File: config.mk
export PLATFORM = asap7
export DESIGN_NAME = seven_seg_scan_flat
export DESIGN_NICKNAME = d
export VERILOG_FILES = /design/src/rtl/seven_seg_scan_if.sv /design/src/rtl/seven_seg_scan.sv /design/src/flat_wrapper.sv
export SDC_FILE = /design/constraint.sdc
export NUM_CORES = 1
export LEC_CHECK = 0
export BUFFER_PORTS_ARGS = -buffer_cell BUFx2_ASAP7_75t_R
export CORE_MARGIN = 2
export CORE_UTILIZATION = 35
export CORNER = WC
export DETAILED_ROUTE_END_ITERATION = 8
export GPL_TIMING_DRIVEN = 0
export SYNTH_ARGS = -nofsm -noshare
export SYNTH_HDL_FRONTEND = slang
export SYNTH_SLANG_ARGS = --single-unit
File: constraint.sdc
# times in ps, capacitances in fF
create_clock -name clk -period 510 [get_ports clk]
set_input_delay 25.5 -clock clk [delete_from_list [all_inputs] [get_ports clk]]
set_output_delay 25.5 -clock clk [all_outputs]
set_load 1 [all_outputs]
File: src/rtl/seven_seg_scan_if.sv
// Display bus between the value source and the 7-segment scanner.
// master drives value/enable and observes the pins; slave is the scanner.
interface seven_seg_scan_if;
  logic [15:0] value;
  logic        enable;
  logic [3:0]  an;
  logic [6:0]  seg;
  logic        dp;

  modport master (output value, enable, input an, seg, dp);
  modport slave  (input value, enable, output an, seg, dp);
endinterface

File: src/rtl/seven_seg_scan.sv
// Four-digit multiplexed hex display driver with per-frame input sampling and
// inter-digit blanking. Optional LEADING_ZERO_BLANK_EN hides leading zero digits.
module seven_seg_scan #(
  parameter int unsigned DIGIT_PERIOD = 100000,
  parameter int unsigned BLANK_CYCLES = 1000
) (
  input  logic             clk,
  input  logic             rst_n,
  seven_seg_scan_if.slave  bus
);

  localparam int unsigned   CW       = (DIGIT_PERIOD > 1) ? $clog2(DIGIT_PERIOD) : 1;
  localparam logic [CW-1:0] CNT_LAST = CW'(DIGIT_PERIOD - 1);

  logic [CW-1:0] cnt;
  logic [1:0]    digit;
  logic [15:0]   shadow;
  logic [3:0]    an_q;
  logic [6:0]    seg_q;

  logic          slot_end;
  logic          frame_end;
  logic          in_blank;
  logic          digit_on;
  logic [3:0]    nibble;
  logic [3:0]    an_d;
  logic [6:0]    seg_d;

  function automatic logic [6:0] hex_seg(input logic [3:0] n);
    case (n)
      4'h0: hex_seg = 7'b1000000;
      4'h1: hex_seg = 7'b1111001;
      4'h2: hex_seg = 7'b0100100;
      4'h3: hex_seg = 7'b0110000;
      4'h4: hex_seg = 7'b0011001;
      4'h5: hex_seg = 7'b0010010;
      4'h6: hex_seg = 7'b0000010;
      4'h7: hex_seg = 7'b1111000;
      4'h8: hex_seg = 7'b0000000;
      4'h9: hex_seg = 7'b0010000;
      4'hA: hex_seg = 7'b0001000;
      4'hB: hex_seg = 7'b0000011;
      4'hC: hex_seg = 7'b1000110;
      4'hD: hex_seg = 7'b0100001;
      4'hE: hex_seg = 7'b0000110;
      default: hex_seg = 7'b0001110;
    endcase
  endfunction

  assign slot_end  = (cnt == CNT_LAST);
  assign frame_end = slot_end && (digit == 2'd3);
  assign in_blank  = (32'(cnt) < BLANK_CYCLES);

  always_comb begin
    nibble = 4'h0;
    case (digit)
      2'd0: nibble = shadow[3:0];
      2'd1: nibble = shadow[7:4];
      2'd2: nibble = shadow[11:8];
      default: nibble = shadow[15:12];
    endcase
  end

`ifdef LEADING_ZERO_BLANK_EN
  // Highest non-zero nibble; digit 0 always counts as significant.
  logic [1:0] msd;
  always_comb begin
    msd = 2'd0;
    if (shadow[15:12] != 4'h0)     msd = 2'd3;
    else if (shadow[11:8] != 4'h0) msd = 2'd2;
    else if (shadow[7:4] != 4'h0)  msd = 2'd1;
  end
  assign digit_on = (digit <= msd);
`else
  assign digit_on = 1'b1;
`endif

  always_comb begin
    an_d  = 4'b1111;
    seg_d = 7'b1111111;
    if (bus.enable && !in_blank && digit_on) begin
      an_d  = ~(4'b0001 << digit);
      seg_d = hex_seg(nibble);
    end
  end

  always_ff @(posedge clk or negedge rst_n) begin
    if (!rst_n) begin
      cnt    <= '0;
      digit  <= 2'd0;
      shadow <= 16'h0000;
    end else begin
      if (slot_end) begin
        cnt   <= '0;
        digit <= digit + 2'd1;
      end else begin
        cnt <= cnt + 1'b1;
      end
      // Sample only at the frame boundary so a frame never mixes two values.
      if (frame_end) shadow <= bus.value;
    end
  end

  always_ff @(posedge clk or negedge rst_n) begin
    if (!rst_n) begin
      an_q  <= 4'b1111;
      seg_q <= 7'b1111111;
    end else begin
      an_q  <= an_d;
      seg_q <= seg_d;
    end
  end

  assign bus.an  = an_q;
  assign bus.seg = seg_q;
  assign bus.dp  = 1'b1;

endmodule

File: src/flat_wrapper.sv
// flat-port wrapper written by rule: the top's interface ports become plain ports
module seven_seg_scan_flat 
#(
  parameter int unsigned DIGIT_PERIOD = 100000,
  parameter int unsigned BLANK_CYCLES = 1000
)
  (clk, rst_n, bus_value, bus_enable, bus_an, bus_seg, bus_dp);
  seven_seg_scan_if bus_i ();
  input  logic clk;
  input  logic rst_n;
  input wire logic [$bits(bus_i.value)-1:0] bus_value;
  input wire logic [$bits(bus_i.enable)-1:0] bus_enable;
  output wire logic [$bits(bus_i.an)-1:0] bus_an;
  output wire logic [$bits(bus_i.seg)-1:0] bus_seg;
  output wire logic [$bits(bus_i.dp)-1:0] bus_dp;
  assign bus_i.value = bus_value;
  assign bus_i.enable = bus_enable;
  assign bus_an = bus_i.an;
  assign bus_seg = bus_i.seg;
  assign bus_dp = bus_i.dp;
  seven_seg_scan #(.DIGIT_PERIOD(DIGIT_PERIOD), .BLANK_CYCLES(BLANK_CYCLES)) u_core (.clk(clk), .rst_n(rst_n), .bus(bus_i));
endmodule
[Yosys cells after proc, flatten, opt, wreduce, memory -nomap -nowiden]
Memories as Yosys holds them, arrays and structs flattened.
Cells that the tools add are included.
Word-level totals
  memory bits (writable): 0
  word-level logic and storage cells: 23
  bits in latches: 0
  bits in read-only memories: 112
  memories: 1
  output and inout bits: 12
  register bits: 46
  bits of input ports: 19
Operators by class
  equal/unequal tests: 4
  magnitude comparators: 1
  shifts and indexed selects: 1
  add/sub/neg operators: 2
  multiply operators: 0
  mux-type cells: 4
  reductions and logical operators: 4
  bitwise logic cells: 1
  divide/modulo/power cells: 0
Memory list
  (name not given): depth 16, bits a word 7, read ports 1, clocked after Yosys merged registers in 0, wr ports 0, RTL line seven_seg_scan.sv:30  | case (n)
Operators by type and width (count)
  $add 17x1->17 const B: 1
  $eq 17x17->1 const B: 1
  $lt 17x10->1 const B: 1
  $mux 17: 1
  $pmux 4 s3: 1
  $mux 7: 1
  $eq 2x2->1 const B: 2
  $mux 4: 1
  $not 4->4: 1
  $shl 1x2->4 const A: 1
  $add 2x1->2 const B: 1
  $eq 2x1->1 const B: 1
  $logic_and 1x1->1: 2
  $logic_not 2->1: 1
  $logic_not 1->1: 1

[Logic depth before layout (Yosys ltp)]
  word-level depth: 4
  gate-level depth with buffers: 7
  gate-level depth less buffers: 5

[Worst setup path after synthesis]
No wires, ideal clock.
  kind: register to register
  from: register u_core.cnt[0]
  to: register u_core.cnt[16]
  period minus slack after synthesis: 457.4 ps
  required time: 476.1 ps
  library setup time: 33.9 ps
  cell stages (with the launch flop): 7
  data arrival time: 423.5 ps
  slack: 52.6 ps
  buffers on the path: 1
  path through: DFFASRHQNx1 -> OR5x1 -> BUFx3 -> OR3x2 -> OR3x1 -> XOR2x2 -> AND2x2
On the way
  word-level cells in the longest chain between the ends: 2
  elaborated cells on any way between the ends: 3
  those cells by class: add/sub (1); eq/ne (1); mux (1)
RTL lines
  start, declared: RTL line seven_seg_scan.sv:15  | logic [CW-1:0] cnt;
  start signal, assigned: RTL line seven_seg_scan.sv:97  | cnt <= cnt + 1'b1;
  $add 17x1->17 / $eq 17x17->1 (equally long branches): RTL line seven_seg_scan.sv:97, seven_seg_scan.sv:50
  $mux 17 (*): RTL line seven_seg_scan.sv:93  | if (slot_end) begin
Every way passes the cells marked *; elsewhere a longest branch is shown, timed or not.
A chain may end at the register's enable or synchronous reset.

[Final worst setup path]
Same ends and word-level chain as after synthesis.

==> flow_metrics.tcl <==
set metrics [dict create \
    ioPinCount 31 \
    dr.pass1.iters 2 \
    slew_headroom 0.643 \
    die_h_um 14.0 \
    ys_ff_latch 46 \
    numCtsBuffers 5 \
    dieArea_um2 195 \
    drt-total-wl_um 605 \
    row_count 36 \
    wire_per_inst_um 1.46 \
    fin_util 0.466 \
    multi_input_area_um2 15.4 \
    critPathKind "reg2reg" \
    drive_gt1_frac 0.446 \
    internal_power_uw 78.0 \
    clock-root-buffer "BUFx2" \
    place_inst 369 \
    worstSkewPairLatency_ps 84 \
    worst_slew_pin_slew_ps 114 \
    clkPwrFrac 0.425 \
    pwr-share-seq 0.483 \
    die_x_um 14.0 \
    power_switching_uw 31.0 \
    start_util 0.361 \
    grt_pass1_wl_um 1020 \
    finalSetupTns_ps 0 \
    fmax_mhz 2080 \
    grt_pass1_vias 2158 \
    leakage_nw 518 \
    via_per_inst 5.51 \
    final-seq-area_um2 17.4 \
    hp-class "in2reg" \
    num-fill-cells 512 \
    path_delay_family "simple AND/OR/NAND/NOR gates" \
    worstPathArrival_ps 538 \
    place_ws_ps 39.5 \
    synth_area_um2 34.7 \
    clkTransAtPathRegs_ps 67 \
    irDropWorstVdd_mv 1.01 \
    clock_sinks 46 \
    yosysWarnings 1 \
    drt_iter0_markers 36 \
    crit_path_top_delay_cell "DFFASRHQNx1" \
    grt_max_degree 19 \
    ant_nets 0 \
    cp-start-kind "flop" \
    crit_chain "OR5x1, BUFx3, OR3x2, OR3x1, XOR2x2, AND2x2" \
    syn_inst 220 \
    syn_area_per_cell_um2 0.158 \
    cp_num_buf_inv 1 \
    drcViolationCount 0 \
    insertedDiodeCount 0 \
    core_area_um2 96.1 \
    vias 2275 \
    whs_ps 13.4 \
    nets 359 \
    skew_ps 11.1 \
    period_share 0.942 \
    pwr_density_cell_nw_per_um2 2450 \
    timing.final.ws_setup_ps 29.4 \
    grt_overflow 0 \
    finalHoldViolCount 0 \
    instances_no_fill 413 \
    p_sw_frac 0.283 \
    cts_htree_levels 2 \
    setup_violations 0 \
    worstPathRequired_ps 568 \
    hpwl_um 454 \
    slowest_delay_ps 127 \
    crit_path_end_kind "flop" \
    grt_setup_unrepaired "false" \
    drv_slew 0 \
    clk_path_buf_depth 2 \
    p_comb_frac 0.092 \
    finalCriticalPeriod_ps 481 \
    r2r_slack_ps 29 \
    status "complete, no violations" \
    synthToLayoutAreaGrowth_pct 29.0 \
    grt.total_usage 0.0394 \
    synth_seq_area_share 0.502 \
    ys_types 29 \
    gp_congestion 0.552 \
    drv_cap 0 \
    io_buffers 29 \
    critPathMaxFanout 7 \
    cts_tree "done" \
]
-- logic make-up (layout without fill, tap and decap cells) --
group	count (synthesis)	in the layout	share of synthesized area
flops	46	46	0.502
buf+inv	32	107	0.0542
simple gates	86	86	0.225
fa+ha+maj	1	1	0.00378
compound gates	44	44	0.167
other cells	1	47	0.00126
xor+xnor	10	10	0.0466
-- state kept, by name (all words and copies together), names as in the netlist --
| name | flops |
|---|---|
| u_core.cnt | 17 |
| u_core.shadow | 16 |
| u_core.bus.seg | 7 |
| u_core.bus.an | 4 |
| u_core.digit | 2 |
-- layout by cell type (no fill, tap or decap), types with 5 or more instances in the layout --
cell,count
AO211x2,6
NAND2x1,25
OR4x1,5
OA21x2,18
OR3x1,9
INVx1,19
DFFASRHQNx1,46
BUFx2,77
OR2x2,8
XOR2x2,6
TIEHIx1,47
AND4x1,5
AND2x2,17
OAI21x1,5
AND3x1,10
-- power groups by stage --
stage	sequential [mW]	combinational [mW]	clock (mW)
finish	0.0529	0.0101	0.0465
global route	0.0529	0.0109	0.0508
CTS	0.0529	0.0101	0.0483
detailed placement	0.0548	0.00651	0
global placement	0.0548	0.00577	0
floorplan	0.0548	0.00220	0
-- worst reg2reg max path: stages (launching register included) --
cell and delay (ps):
DFFASRHQNx1 127, OR5x1 81, BUFx3 39, OR3x2 70, OR3x1 59, XOR2x2 54, AND2x2 28
-- worst paths after layout --
kind                                 from                 to  cells past startpoint
max                         u_core.cnt[0]     u_core.cnt[16]                      6
min                         bus_value[11]  u_core.shadow[11]                      4
max reg2reg                 u_core.cnt[0]     u_core.cnt[16]                      6
min reg2reg                u_core.cnt[14]     u_core.cnt[14]                      1
max in group asynchronous           rst_n  u_core.bus.seg[2]                      5
min in group asynchronous           rst_n    u_core.digit[0]                      5
-- final cells by class --
class,count,share of cell area
sequential,46,0.389
timing repair buffer,67,0.114
inverter,20,0.0202
clock buffer,7,0.0166
multi-input combinational,141,0.343
tie,47,0.0459
clock inverter,1,0.00195
buffer,12,0.0218
tap,72,0.0469
-- per-stage QoR --
stage	instance area [um2]	power (mW)
floorplan	36.7	0.0570
detailed placement	41.3	0.0613
global route	44.8	0.115
global placement	40.9	0.0606
CTS	44.8	0.111
finish	44.8	0.110
-- layer usage --
metal | up-vias | global-route usage | wire, um
M1 | 936 | - | -
M2 | 1239 | 0.0904 | 263
M3 | 82 | 0.0728 | 272
M4 | 18 | 0.0162 | 46
M5 | 0 | 0.0143 | 23
M6 | 0 | 0 | 0
M7 | - | 0 | 0
-- repair_timing --
item | CTS | global route
endpoints found under the setup margin | 0 | 0
hold endpoints to repair | 31 | 0
setup buffers | 0 | 0
resized for setup | 0 | 0
hold buffers | 36 | 0
-- cell usage after synthesis --
| master | count | share of area |
|---|---|---|
| NOR2x1 | 2 | 0.0050 |
| AOI211x1 | 3 | 0.015 |
| DFFASRHQNx1 | 46 | 0.50 |
| OR4x1 | 5 | 0.015 |
| OA21x2 | 18 | 0.053 |
| BUFx4f | 1 | 0.0034 |
| OR3x1 | 9 | 0.023 |
| INVx1 | 19 | 0.024 |
| XNOR2x2 | 3 | 0.014 |
| NAND2x1 | 25 | 0.063 |
| OR2x2 | 8 | 0.020 |
| AND3x1 | 10 | 0.025 |
| XOR2x2 | 6 | 0.028 |
| OR3x2 | 1 | 0.0029 |
| AOI22x1 | 1 | 0.0042 |
| BUFx3 | 4 | 0.010 |
| AO221x1 | 4 | 0.017 |
| AO211x2 | 6 | 0.040 |
| INVx3 | 1 | 0.0021 |
| XOR2x1 | 1 | 0.0050 |
| OR5x1 | 4 | 0.013 |
| AND2x2 | 17 | 0.043 |
| MAJx2 | 1 | 0.0038 |
| OA211x2 | 4 | 0.013 |
| TIEHIx1 | 1 | 0.0013 |
| AND4x1 | 5 | 0.015 |
| OAI21x1 | 5 | 0.017 |
| AO21x1 | 3 | 0.0076 |
| BUFx2 | 7 | 0.015 |
Note: power is estimated with default switching activity, not from simulation.
